<file path="src/rtl/dmux_deser_pkg.sv">
// Shared lane-count constants, lane index type and round-robin helper
// for the lane deserializer.
package dmux_deser_pkg;

    localparam int LANES  = 4;
    localparam int LANE_W = 2;

    typedef logic [LANE_W-1:0] lane_idx_t;

    function automatic lane_idx_t rr_next(input lane_idx_t p);
        return (p == lane_idx_t'(LANES - 1)) ? '0 : lane_idx_t'(p + 1'b1);
    endfunction

endpackage

</file>
<file path="src/rtl/dmux_lane_shift.sv">
// One serial lane: MSB-first shift register, bit counter, one-deep hold
// buffer and sticky overflow. DESER_PARITY_EN appends an even-parity bit per word.
module dmux_lane_shift
    import dmux_deser_pkg::*;
#(
    parameter int WIDTH = 8
) (
    input  logic             clk,
    input  logic             rst,
    input  logic             bit_in,
    input  logic             bit_valid,
    input  logic             drain,
    input  logic             ovf_clr,
    output logic [WIDTH-1:0] hold_word,
    output logic             hold_full,
    output logic             hold_perr,
    output logic             overflow
);

`ifdef DESER_PARITY_EN
    localparam int BITS = WIDTH + 1;
`else
    localparam int BITS = WIDTH;
`endif
    localparam int CW = $clog2(BITS);
    localparam logic [CW-1:0] LAST = CW'(BITS - 1);

    logic [WIDTH-1:0] sr;
    logic [CW-1:0]    cnt;
    logic             word_done;
    logic [WIDTH-1:0] done_word;
    logic             done_perr;

    assign word_done = bit_valid && (cnt == LAST);

`ifdef DESER_PARITY_EN
    logic par;

    // The trailing parity bit closes the word but is never shifted into data.
    assign done_word = sr;
    assign done_perr = par ^ bit_in;

    always_ff @(posedge clk or posedge rst) begin
        if (rst) begin
            par <= 1'b0;
        end else if (bit_valid) begin
            par <= word_done ? 1'b0 : (par ^ bit_in);
        end
    end
`else
    assign done_word = {sr[WIDTH-2:0], bit_in};
    assign done_perr = 1'b0;
`endif

    always_ff @(posedge clk or posedge rst) begin
        if (rst) begin
            sr        <= '0;
            cnt       <= '0;
            hold_word <= '0;
            hold_full <= 1'b0;
            hold_perr <= 1'b0;
            overflow  <= 1'b0;
        end else begin
            if (drain)
                hold_full <= 1'b0;
            if (ovf_clr)
                overflow <= 1'b0;
            if (bit_valid) begin
                if (word_done) begin
                    cnt <= '0;
                    // A hold being drained this edge counts as free.
                    if (!hold_full || drain) begin
                        hold_word <= done_word;
                        hold_perr <= done_perr;
                        hold_full <= 1'b1;
                    end else begin
                        overflow <= 1'b1;
                    end
                end else begin
                    cnt <= cnt + CW'(1);
                    sr  <= {sr[WIDTH-2:0], bit_in};
                end
            end
        end
    end

endmodule

</file>
<file path="src/rtl/dmux_lane_deser.sv">
// Four serial lanes deserialized into words and merged round-robin onto one
// registered valid/ready port. Optional parity build: DESER_PARITY_EN.
module dmux_lane_deser
    import dmux_deser_pkg::*;
#(
    parameter int WIDTH = 8
) (
    input  logic             clk,
    input  logic             rst,
    input  logic [3:0]       lane_bit,
    input  logic [3:0]       lane_valid,
    input  logic             ovf_clr,
    output logic [WIDTH-1:0] out_data,
    output logic [1:0]       out_lane,
    output logic             out_valid,
    input  logic             out_ready,
    output logic             out_perr,
    output logic [3:0]       overflow
);

    logic [WIDTH-1:0] hold_word [LANES];
    logic [LANES-1:0] hold_full;
    logic [LANES-1:0] hold_perr;
    logic [LANES-1:0] drain;
    lane_idx_t        ptr;
    lane_idx_t        grant;
    lane_idx_t        cand;
    logic             grant_vld;
    logic             load;

    for (genvar i = 0; i < LANES; i++) begin : g_lane
        dmux_lane_shift #(.WIDTH(WIDTH)) u_lane (
            .clk       (clk),
            .rst       (rst),
            .bit_in    (lane_bit[i]),
            .bit_valid (lane_valid[i]),
            .drain     (drain[i]),
            .ovf_clr   (ovf_clr),
            .hold_word (hold_word[i]),
            .hold_full (hold_full[i]),
            .hold_perr (hold_perr[i]),
            .overflow  (overflow[i])
        );
    end

    assign load = !out_valid || out_ready;

    always_comb begin
        grant_vld = 1'b0;
        grant     = ptr;
        cand      = ptr;
        for (int k = 0; k < LANES; k++) begin
            cand = lane_idx_t'(ptr + lane_idx_t'(k));
            if (!grant_vld && hold_full[cand]) begin
                grant_vld = 1'b1;
                grant     = cand;
            end
        end
    end

    always_comb begin
        drain = '0;
        if (load && grant_vld)
            drain[grant] = 1'b1;
    end

    always_ff @(posedge clk or posedge rst) begin
        if (rst) begin
            out_data  <= '0;
            out_lane  <= '0;
            out_valid <= 1'b0;
            out_perr  <= 1'b0;
            ptr       <= '0;
        end else if (load) begin
            if (grant_vld) begin
                out_data  <= hold_word[grant];
                out_lane  <= grant;
                out_perr  <= hold_perr[grant];
                out_valid <= 1'b1;
                ptr       <= rr_next(grant);
            end else begin
                out_valid <= 1'b0;
            end
        end
    end

endmodule

</file>
<file path="config.mk">
export PLATFORM = ihp-sg13g2
export DESIGN_NAME = dmux_lane_deser
export DESIGN_NICKNAME = d
export VERILOG_FILES = /design/src/rtl/dmux_deser_pkg.sv /design/src/rtl/dmux_lane_shift.sv /design/src/rtl/dmux_lane_deser.sv
export SDC_FILE = /design/constraint.sdc
export NUM_CORES = 1
export LEC_CHECK = 0
export BUFFER_PORTS_ARGS = -buffer_cell sg13g2_buf_1
export CAP_MARGIN = 20
export CORE_ASPECT_RATIO = 1.25
export CORE_UTILIZATION = 54
export CTS_CLUSTER_SIZE = 6
export DETAILED_ROUTE_END_ITERATION = 8
export GPL_ROUTABILITY_DRIVEN = 0
export HOLD_SLACK_MARGIN = 0.02
export MAX_ROUTING_LAYER = Metal4
export PLACE_DENSITY = 0.78
export RECOVER_POWER = 100
export SYNTH_ARGS = -nofsm -noshare
export SYNTH_HDL_FRONTEND = slang
export SYNTH_SLANG_ARGS = --single-unit
</file>
<file path="constraint.sdc">
create_clock -name clk -period 3.6 [get_ports clk]
set_clock_uncertainty 0.1 [all_clocks]
set_input_delay 0.36 -clock clk [delete_from_list [all_inputs] [get_ports clk]]
set_output_delay 0.36 -clock clk [all_outputs]
set_load 0.05 [all_outputs]
</file>
# After elaboration in Yosys (flattened, before gate mapping)
# Cells that the tools add are included.
# totals
register_bits	94
in_bits	12
output_inout_bits	16
elab_cells	142
# op_classes
add_sub_neg	8
n_lt_le_gt_ge	7
n_eq_ne	5
n_mux	61
bitwise	5
reduce_logical	31
# ops
cell	count
$mux W1	43
$bmux W8 S2	1
$mux W8	2
$lt A2 B3 Y1 const B	5
$add A3 B1 Y3 const B	4
$eq A3 B3 Y1 const B	4
$mux W3	4
$reduce_and A3 Y1	4
$bmux W1 S2	5
$reduce_and A2 Y1	5
$logic_and A1 B1 Y1	9
$logic_not A1 Y1	8
$mux W2	4
$logic_or A1 B1 Y1	5
$add A2 B1 Y2 const B	2
$add A2 B2 Y2 const B	2
$mux W4	1
$not A1 Y1	4
$ge A3 B3 Y1 const B	1
$not A2 Y3	1
$demux W1 S2	1
$eq A2 B2 Y1 const B	1
$ge A2 B1 Y1 const B	1

# Logic depth before layout (Yosys ltp)
# Gate-level depths: netlist (run 1).
# depth
depth_word	21
mapped_depth	8
mapped_depth_nobuf	6

# Hierarchy
# A second synthesis (run 1) with hierarchy kept.
# unflattened
hier_cells	306
area_unflattened_um2	7369.7
# by_module_without_submodules
module	n_inst	cells_per_inst	area_per_inst_um2	seq_area_each_um2
dmux_lane_shift	4	52	1433.4	979.8
dmux_lane_deser	1	98	1636.2	685.8

# Least setup slack after synthesis (run 1)
# OpenSTA, ideal clock, no wires.
# synth_path
path_kind	register -> register
startpoint	register out_valid
endpoint	register g_lane[3].u_lane.hold_word[1]
arrival_time_ns	1.113
t_required_ns	3.378
path_slack_ns	2.265
stages_incl_launch_ff	8
path_buffers	1
period_less_slack_ns	1.335
path_cell_list	dfrbpq_1 -> nor2b_1 -> nor2_1 -> and4_1 -> a21o_2 -> nor2b_2 -> buf_8 -> mux2_1
# synth_via
elab_chain_len	6
# synth_lines
element	line	source
start: declaration	dmux_lane_deser.sv:15	output logic out_valid,
start signal: assignment	dmux_lane_deser.sv:71	out_valid <= 1'b0;
start signal: assignment	dmux_lane_deser.sv:79	out_valid <= 1'b1;
start signal: assignment	dmux_lane_deser.sv:82	out_valid <= 1'b0;
$logic_not A1 Y1	dmux_lane_deser.sv:46	assign load = !out_valid || out_ready;
$logic_or A1 B1 Y1	dmux_lane_deser.sv:46	
$logic_and A1 B1 Y1	dmux_lane_deser.sv:63	if (load && grant_vld)
$mux W4	dmux_lane_deser.sv:63	
$logic_or A1 B1 Y1	dmux_lane_shift.sv:72	if (!hold_full || drain) begin
$reduce_and A3 Y1 (no line)	-	
end signal: assignment	dmux_lane_shift.sv:73	hold_word <= done_word;
end: declaration	dmux_lane_shift.sv:14	output logic [WIDTH-1:0] hold_word,
# Every way passes these cells.
# A chain may end at the register's enable or synchronous reset.

# Worst setup path in the final report (run 1)
# layout_path
startpoint	register g_lane[3].u_lane.hold_full
endpoint	register g_lane[3].u_lane.hold_word[5]
# layout_via
elab_chain_len	19
word_cells_on_any_way	31
# layout_lines
element	line	source
start: declaration	dmux_lane_shift.sv:15	output logic hold_full,
start signal: assignment	dmux_lane_shift.sv:60	hold_full <= 1'b0;
start signal: assignment	dmux_lane_shift.sv:65	hold_full <= 1'b0;
start signal: assignment	dmux_lane_shift.sv:75	hold_full <= 1'b1;
$bmux W1 S2	dmux_lane_deser.sv:54	if (!grant_vld && hold_full[cand]) begin
$mux W1 (not written as such)	dmux_lane_deser.sv:54	
$mux W1	dmux_lane_deser.sv:54	
$logic_not A1 Y1	dmux_lane_deser.sv:54	
$logic_and A1 B1 Y1	dmux_lane_deser.sv:54	
$mux W1	dmux_lane_deser.sv:54	
$logic_not A1 Y1	dmux_lane_deser.sv:54	
$logic_and A1 B1 Y1	dmux_lane_deser.sv:54	
[3 not listed]	-	
$mux W2	dmux_lane_deser.sv:54	
$lt A2 B3 Y1 (not written as such) / $ge A2 B1 Y1 (equally long branches)	dmux_lane_deser.sv:64	drain[grant] = 1'b1;
$logic_and A1 B1 Y1 (not written as such)	dmux_lane_deser.sv:64	
$mux W1 (not written as such)	dmux_lane_deser.sv:64	
$demux W1 S2	dmux_lane_deser.sv:64	
$mux W4	dmux_lane_deser.sv:63	
$logic_or A1 B1 Y1 *	dmux_lane_shift.sv:72	
$reduce_and A3 Y1 (no line) *	-	
# Every way passes the cells marked *; elsewhere a longest branch is shown, timed or not. The select of a mux whose other input is x is not followed.

==> flow_summary_export.csv, run 1 <==
group,metric,value,unit
run_status,status,"finished, violations left",
run_status,violations,"fanout limit",
clock_tree,cts_buffers,17,
clock_tree,hold_buffers,0,
finish,layout_common_cells,"dfrbpq_1, mux2_1, buf_1, inv_1, o21ai_1",
detailed_routing,ant_nets,0,
detailed_routing,routed_wirelength,9503,um
clock_tree,cts_tree,"done",
floorplan,fp.coreArea,12870,sq um
timing,tightest_slew,0.5477,ns
global_route,overflow,0,
clock_tree,insertion_delay,0.34,ns
detailed_routing,drc,0,
floorplan,fp.dieW,138.5,um
detailed_routing,first_pass_iters,4,
power_and_ir_drop,p_leak,369.5,nW
detailed_routing,vias_per_cell,6.616,
critical_path,cp-end-kind,"flop",
finish,nFillCells,625,
timing,fmax,544.2,MHz
clock_tree,clock-sinks,93,
timing,drv_fanout,1,
finish,seq_area,4556,sq um
finish,fin_util,60.34,%
clock_tree,cts-root-buf,"buf_4",
global_route,grt_max_degree,17,
finish,drive_gt1_share,5.731,%
finish,area_growth,7.482,%
timing,hold_violations,0,
timing,maxSlewHeadroom,78.16,%
critical_path,slowest_stage,"nor2b_1",
hold_path,hold_path.class,"in -> reg",
global_route,grt_pass1_wl,15800,um
yosys,syn_nets,311,
critical_path,start_kind,"flop",
critical_path,startpoint,"g_lane[3].u_lane.hold_full",
finish,final_common_cell,"dfrbpq_1",
timing,slew_viol_final,0,
global_route,antenna_found_initial,0,
flow_run,maxCapViolations,0,
detailed_routing,wl_per_cell,27.23,um
power_and_ir_drop,ir_worst_vdd,0.003138,V
timing,final.period_utilization,51.04,%
floorplan,start_util,56.14,%
finish,nets,360,
floorplan,chipHeight,164.3,um
finish,multi_input_area,2400,sq um
critical_path,cp_max_fo,8,
critical_path,max_stage_delay,0.40,ns
timing,setup_tns,0,ns
timing,rsz0062_at_grt,"no",
yosys,synthesis.area,7227,sq um
critical_path,crit_arrival,1.96,ns
critical_path,reg2reg_from,"g_lane[3].u_lane.hold_full",
yosys,synth-seq-cells,93,
floorplan,dieArea,22760,sq um
finish,diodes,0,
yosys,syn_avg_cell_area,24.17,sq um
clock_tree,clkSlewWorstSetupHoldPaths,0.03,ns
clock_tree,cts_buffer_depth,2,
clock_tree,htree_levels,4,
timing,setup_violations,0,
critical_path,path_cells,"or3_1 -> nand4_1 -> nand2_2 -> buf_1 -> a21o_2 -> nor2b_1 -> mux2_1",
yosys,synth_cells,299,
yosys,yosys.cell_types.count,30,
critical_path,criticalPathCategory,"reg -> reg",
detailed_routing,route.vias.total,2309,
clock_tree,postCtsSetupBuffers,0,
placement,portBuffers,26,
timing,fin_crit,1.837,ns
yosys,yosysWarnings,1,
floorplan,core.rowCount,33,
placement,hpwl,7172,um
detailed_routing,detail_route.iter0.violations,118,
clock_tree,ctsResizeCount,0,
critical_path,required,3.73,ns
floorplan,tap_cells,0,
hold_path,hp-start,"lane_valid[3]",
yosys,seq_area_frac_synth,63.05,%
floorplan,ioPinCount,28,
power_and_ir_drop,power.density,495.1,nW/um^2
global_route,grt_pass1_vias,2512,
global_route,track_usage,8.765,%
[sequential cells by signal (all words and copies together) (netlist names)]
signal                   cells
g_lane.u_lane.sr            28
ptr                          2
out_valid                    1
g_lane.u_lane.hold_word     32
out_lane                     2
out_data                     8
g_lane.u_lane.overflow       4
g_lane.u_lane.cnt           12
g_lane.u_lane.hold_full      4
[per-stage QoR]
step,hold slack (ns),power (mW),area [sq um],setup slack [ns],cells
after floorplan,0.1646,3.100,7227,1.327,299
after global placement,0.1801,3.262,7381,1.851,329
after detailed placement,0.1798,3.301,7381,1.763,329
after CTS,0.1021,3.885,7789,1.896,349
after global routing,0.07822,4.040,7767,1.622,349
final,0.1112,3.846,7767,1.763,349
[layout make-up]
| class | instances | area share [%] |
|---|---|---|
| timing repair buffer | 44 | 4.111 |
| multi-input combinational | 177 | 30.90 |
| clock inverter | 3 | 0.2102 |
| clock buffer | 17 | 5.046 |
| sequential | 93 | 58.65 |
| tie | 1 | 0.09344 |
| inverter | 14 | 0.9811 |
[worst max-delay path, delay by kind of cell (launching register included)]
family,cells,cell delay (ns)
AOI/OAI and AO/OA,1,0.18
and+or+nand+nor,4,0.75
DFF,1,0.25
muxes,1,0.25
buffers and inverters,1,0.19
[routing by layer]
layer	vias up	global-route usage (%)	wire, um	share of wire [%]
Metal5	-	-	0	0
Metal1	1220	-	-	-
Metal3	16	9.031	4060	43
Metal4	0	0	46	0.48
Metal2	1073	17.17	5396	57
[final timing paths]
kind	cells after the start	slack, ns	endpoint
worst min register to register	2	0.20	g_lane[3].u_lane.overflow
min in group asynchronous	2	0.26	out_valid
worst min-delay path	2	0.11	g_lane[3].u_lane.cnt[0]
max in group asynchronous	6	2.12	out_data[2]
worst max register to register	7	1.76	g_lane[3].u_lane.hold_word[5]
worst max-delay path	7	1.76	g_lane[3].u_lane.hold_word[5]
[power breakdown]
part,internal [mW],switching [mW]
logic,0.514,0.450
clock network,0.338,0.242
registers,2.08,0.226
[cell usage after synthesis]
master	n	area share [%]
dfrbpq_1	93	63
mux2_1	77	19
o21ai_1	17	2.1
nand2_1	15	1.5
inv_1	14	1.1
nand3_1	11	1.4
a22oi_1	9	1.4
nand2b_1	9	1.1
xnor2_1	9	1.8
buf_1	7	0.70
nand4_1	5	0.75
buf_4	4	0.80
nor2b_1	4	0.50
xor2_1	4	0.80
nor2_1	3	0.30
a21o_1	2	0.35
buf_8	2	0.65
or2_1	2	0.25
a21o_2	1	0.20
a21oi_1	1	0.13
and3_2	1	0.18
and4_1	1	0.20
buf_2	1	0.13
nand2_2	1	0.15
nand3b_1	1	0.18
nor2b_2	1	0.18
nor3_2	1	0.23
nor4_2	1	0.30
or3_1	1	0.18
tielo	1	0.10
[kinds of logic (layout without fill, tap and decap cells)]
| logic type | count (synthesis) | in the layout | synth area share [%] |
|---|---|---|---|
| AO/OA/AOI/OAI | 30 | 30 | 4.163 |
| XOR/XNOR | 13 | 13 | 2.611 |
| buffers and inverters | 28 | 78 | 3.339 |
| flip-flops | 93 | 93 | 63.05 |
| multiplexers | 77 | 77 | 19.33 |
| other | 1 | 1 | 0.1004 |
| AND/OR/NAND/NOR | 57 | 57 | 7.407 |
Power figures use the tool's default switching activity.
==> run 2, diff against run 1 <==
==> constraint.sdc (replaced) <==
create_clock -name clk -period 1.8 [get_ports clk]
set_clock_uncertainty 0.1 [all_clocks]
set_input_delay 0.18 -clock clk [delete_from_list [all_inputs] [get_ports clk]]
set_output_delay 0.18 -clock clk [all_outputs]
set_load 0.05 [all_outputs]
==> flow_summary_export.csv, run 2 (synthesis results as in run 1) <==
group,metric,value,unit
placement,portBuffers,26,
finish,reg.largest.list,"g_lane.u_lane.hold_word x32, g_lane.u_lane.sr x28, g_lane.u_lane.cnt x12",
run_status,violations,"fanout limit",
clock_tree,htree_levels,4,
critical_path,cp-end-kind,"flop",
clock_tree,cts_buffer_depth,2,
finish,drive_gt1_share,5.540,%
detailed_routing,wl_per_cell,26.81,um
timing,setup_tns,0,ns
global_route,overflow,0,
critical_path,required,1.91,ns
flow_run,maxCapViolations,0,
timing,fmax,619.8,MHz
finish,regMostFlops,"g_lane.u_lane.hold_word",
clock_tree,cts-root-buf,"buf_4",
timing,hold_violations,0,
floorplan,chipHeight,164.3,um
power_and_ir_drop,combPwrFrac,25.4,%
power_and_ir_drop,p_leak,362.3,nW
timing,final.period_utilization,89.64,%
hold_path,hold_path.class,"in -> reg",
global_route,grt_max_degree,17,
finish,nets,372,
floorplan,core.rowCount,33,
floorplan,dieArea,22760,sq um
clock_tree,ctsResizeCount,0,
detailed_routing,detail_route.iter0.violations,98,
critical_path,cp_max_fo,8,
clock_tree,insertion_delay,0.34,ns
finish,area_growth,9.817,%
floorplan,tap_cells,0,
power_and_ir_drop,seqPwrFrac,59.6,%
power_and_ir_drop,clkPwrFrac,14.9,%
detailed_routing,first_pass_iters,4,
finish,final_common_cell,"dfrbpq_1",
timing,setup_violations,0,
detailed_routing,ant_nets,0,
power_and_ir_drop,ir_worst_vdd,0.008498,V
timing,maxSlewHeadroom,86.34,%
run_status,status,"finished, violations left",
clock_tree,clock-sinks,93,
finish,layout_common_cells,"dfrbpq_1, mux2_1, buf_1, inv_1, o21ai_1",
timing,slew_viol_final,0,
critical_path,path_cells,"or3_1 -> nand4_1 -> nand2_1 -> buf_1 -> mux2_1 -> a22oi_1 -> o21ai_1",
power_and_ir_drop,power_switching,1.840,mW
floorplan,fp.coreArea,12870,sq um
detailed_routing,vias_per_cell,6.380,
finish,diodes,0,
clock_tree,cts_buffers,17,
floorplan,ioPinCount,28,
detailed_routing,drc,0,
global_route,track_usage,8.927,%
timing,rsz0062_at_grt,"no",
power_and_ir_drop,sw_frac_of_total,23.89,%
power_and_ir_drop,p_int,5.862,mW
global_route,grt_pass1_wl,16140,um
global_route,antenna_found_initial,0,
critical_path,slowest_stage,"buf_1",
power_and_ir_drop,power.density,970.6,nW/um^2
critical_path,critPathTopFamily,"simple AND/OR/NAND/NOR gates",
clock_tree,clkSlewWorstSetupHoldPaths,0.03,ns
critical_path,start_kind,"flop",
detailed_routing,routed_wirelength,9679,um
floorplan,fp.dieW,138.5,um
power_and_ir_drop,power.total,7.703,mW
critical_path,worst-path-buf-inv,1,
timing,drv_fanout,1,
timing,fin_crit,1.613,ns
floorplan,start_util,56.14,%
placement,hpwl,7438,um
critical_path,crit_arrival,1.72,ns
finish,largest_reg_flops,32,
critical_path,criticalPathCategory,"reg -> reg",
detailed_routing,route.vias.total,2303,
critical_path,max_stage_delay,0.27,ns
timing,tightest_slew,0.3426,ns
clock_tree,cts_tree,"done",
global_route,grt_pass1_vias,2559,
[run 2: changes by cell type in the layout (fill, tap and decap cells not counted), sizes merged]
cell,change
buf,+3
dlygate4sd3,+9
[run 2: routing by layer]
metal	vias up	wire length (um)	track usage, %	share of wire [%]
Metal1	1243	-	-	-
Metal2	1030	5436	17.25	56
Metal3	30	4071	9.368	42
Metal4	0	170	0	1.8
Metal5	-	0	-	0
[run 2: worst paths after layout]
kind,from,endpoint,slack [ns],depth (start not counted)
max,g_lane[3].u_lane.hold_full,out_data[2],0.19,7
min reg2reg,g_lane[0].u_lane.overflow,g_lane[0].u_lane.overflow,0.19,2
min,ovf_clr,g_lane[0].u_lane.overflow,0.04,3
min in group asynchronous,rst,g_lane[3].u_lane.hold_word[0],0.19,3
max reg2reg,g_lane[3].u_lane.hold_full,out_data[2],0.19,7
max in group asynchronous,rst,g_lane[0].u_lane.cnt[2],1.07,4
[run 2: final cells by class]
type                       count  area [sq um]
clock inverter                 3         16.33
fill                         610          4937
sequential                    93          4556
tie                            1         7.258
clock buffer                  17         391.9
timing repair buffer          56         488.1
multi-input combinational    177          2400
inverter                      14         76.20
[run 2: metrics by stage]
stage	cell area (sq um)	util (%)	setup WS, ns	cells	hold slack [ns]
final	7936	61.65	0.1865	361	0.03788
after global routing	7936	61.65	0.07186	361	0.04731
after CTS	7960	61.83	0.2258	361	0.04777
after detailed placement	7405	57.52	0.2198	332	0.1809
after global placement	7405	57.52	0.2743	332	0.1793
after floorplan	7229	-	0.4653	299	0.1532
[run 2: power groups by stage]
stage | Clock (mW) | Sequential, mW | Combinational (mW)
3_5_place_dp | 0 | 4.64 | 1.97
4_1_cts | 1.18 | 4.61 | 1.99
5_1_grt | 1.25 | 4.69 | 2.15
3_3_place_gp | 0 | 4.61 | 1.93
2_1_floorplan | 0 | 4.65 | 1.54
6_report | 1.15 | 4.59 | 1.96
[run 2: timing repair]
action	in CTS	in global routing
hold buffers	9	0
hold endpoints to repair	21	0
setup buffers	0	0
[run 2: worst min-delay path, stage by stage]
cell	delay, ns
buf_1	0.12
nand2b_1	0.10
o21ai_1	0.04
==> run 3, diff against run 2 <==
--- a/config.mk
+++ b/config.mk
@@ -15,7 +15,7 @@
 export HOLD_SLACK_MARGIN = 0.02
 export MAX_ROUTING_LAYER = Metal4
 export PLACE_DENSITY = 0.78
-export RECOVER_POWER = 100
+export RECOVER_POWER = 25
 export SYNTH_ARGS = -nofsm -noshare
 export SYNTH_HDL_FRONTEND = slang
 export SYNTH_SLANG_ARGS = --single-unit
==> flow_summary_export.csv, run 3 (synthesis results as in run 1) <==
group,metric,value,unit
run_status,status,"finished, violations left",
run_status,violations,"fanout limit",
detailed_routing,ant_nets,0,
detailed_routing,routed_wirelength,9672,um
finish,largest_reg_flops,32,
floorplan,fp.coreArea,12870,sq um
clock_tree,cts_tree,"done",
finish,diodes,0,
timing,rsz0062_at_grt,"no",
timing,setup_tns,0,ns
clock_tree,cts-root-buf,"buf_4",
floorplan,ioPinCount,28,
critical_path,critPathTopFamily,"simple AND/OR/NAND/NOR gates",
floorplan,tap_cells,0,
global_route,overflow,0,
finish,regMostFlops,"g_lane.u_lane.hold_word",
placement,hpwl,7438,um
critical_path,start_kind,"flop",
finish,reg.largest.list,"g_lane.u_lane.hold_word x32, g_lane.u_lane.sr x28, g_lane.u_lane.cnt x12",
finish,drive_gt1_share,6.371,%
critical_path,slowest_stage,"dfrbpq_1",
critical_path,path_cells,"nor4_2 -> nor2_1 -> and4_1 -> a21o_2 -> nor2b_2 -> mux2_1",
detailed_routing,wl_metal2,5391,um
detailed_routing,routed-wl-metal4,213,um
clock_tree,cts_buffers,17,
global_route,grt_max_degree,17,
detailed_routing,drc,0,
timing,setup_violations,0,
detailed_routing,routed-wl-metal3,4067,um
global_route,grt_pass1_wl,16140,um
clock_tree,insertion_delay,0.34,ns
power_and_ir_drop,power.total,7.723,mW
power_and_ir_drop,p_leak,361.4,nW
flow_run,maxCapViolations,0,
critical_path,max_stage_delay,0.26,ns
critical_path,criticalPathCategory,"reg -> reg",
clock_tree,hold_buffers,9,
floorplan,dieArea,22760,sq um
clock_tree,clock-sinks,93,
finish,layout_common_cells,"dfrbpq_1, mux2_1, buf_1, inv_1, o21ai_1",
global_route,grt_pass1_vias,2559,
timing,maxSlewHeadroom,86.09,%
detailed_routing,wl_per_cell,26.79,um
finish,area_growth,10.12,%
floorplan,fp.dieW,138.5,um
floorplan,core.rowCount,33,
timing,slew_viol_final,0,
critical_path,crit_arrival,1.71,ns
hold_path,hold_path.class,"in -> reg",
power_and_ir_drop,ir_worst_vdd,0.008636,V
timing,fmax,629.6,MHz
critical_path,cp_max_fo,8,
timing,fin_crit,1.588,ns
critical_path,cp-end-kind,"flop",
detailed_routing,detail_route.iter0.violations,72,
finish,final_common_cell,"dfrbpq_1",
timing,final.period_utilization,88.24,%
finish,nets,372,
critical_path,worst-path-buf-inv,0,
timing,hold_violations,0,
clock_tree,ctsResizeCount,0,
timing,tightest_slew,0.3487,ns
floorplan,chipHeight,164.3,um
placement,portBuffers,26,
timing,drv_fanout,1,
clock_tree,postCtsSetupBuffers,0,
clock_tree,clkSlewWorstSetupHoldPaths,0.04,ns
global_route,antenna_found_initial,0,
detailed_routing,vias_per_cell,6.399,
global_route,track_usage,8.927,%
detailed_routing,route.vias.total,2310,
power_and_ir_drop,power.density,970.4,nW/um^2
detailed_routing,first_pass_iters,4,
floorplan,start_util,56.14,%
critical_path,required,1.92,ns
clock_tree,cts_buffer_depth,2,
clock_tree,htree_levels,4,
## run 3: worst register-to-register path: cells and delay by family (launching register included)
kind	cells	stage delay (ns)
AO/OA/AOI/OAI	1	0.14
flip-flops	1	0.26
multiplexers	1	0.22
AND/OR/NAND/NOR	4	0.76
## run 3: report_power, final
group          internal (mW)  switching [mW]  total (mW)
logic                   1.04           0.932        1.97
registers               4.15           0.444        4.59
clock network          0.675           0.478        1.15
## run 3: worst paths after layout
| check | slack [ns] | end | cells past startpoint | startpoint |
|---|---|---|---|---|
| min in group asynchronous | 0.19 | g_lane[3].u_lane.hold_word[0] | 3 | rst |
| worst max register to register | 0.21 | g_lane[3].u_lane.hold_word[3] | 6 | g_lane[3].u_lane.hold_full |
| worst max-delay path | 0.21 | g_lane[3].u_lane.hold_word[3] | 6 | g_lane[3].u_lane.hold_full |
| max in group asynchronous | 1.07 | g_lane[0].u_lane.cnt[2] | 4 | rst |
| worst min-delay path | 0.04 | g_lane[0].u_lane.overflow | 3 | ovf_clr |
| worst min register to register | 0.19 | g_lane[0].u_lane.overflow | 2 | g_lane[0].u_lane.overflow |
## run 3: layout make-up
type / instances / area [sq um]
flip-flops and latches: 93 / 4556
clock buffers: 17 / 391.9
fillers: 607 / 4915
repair buffers: 56 / 488.1
clock inverters: 3 / 16.33
tie cells: 1 / 7.258
inverters: 14 / 76.20
multi-input cells: 177 / 2422
## run 3: per-stage QoR
stage               setup slack (ns)  area [sq um]  utilization (%)  cells  hold slack, ns
floorplan                     0.4653          7229                -    299          0.1532
global placement              0.2743          7405            57.52    332          0.1793
detailed placement            0.2198          7405            57.52    332          0.1809
CTS                           0.2258          7960            61.83    361         0.04777
global route                  0.1207          7958            61.82    361         0.04731
finish                        0.2117          7958            61.82    361         0.03880
## run 3: metal layers
layer | global-route usage (%) | part of all wire, % | up-vias
Metal4 | 0 | 2.2 | 0
Metal5 | - | 0 | -
Metal2 | 17.25 | 56 | 1027
Metal1 | - | - | 1243
Metal3 | 9.368 | 42 | 40
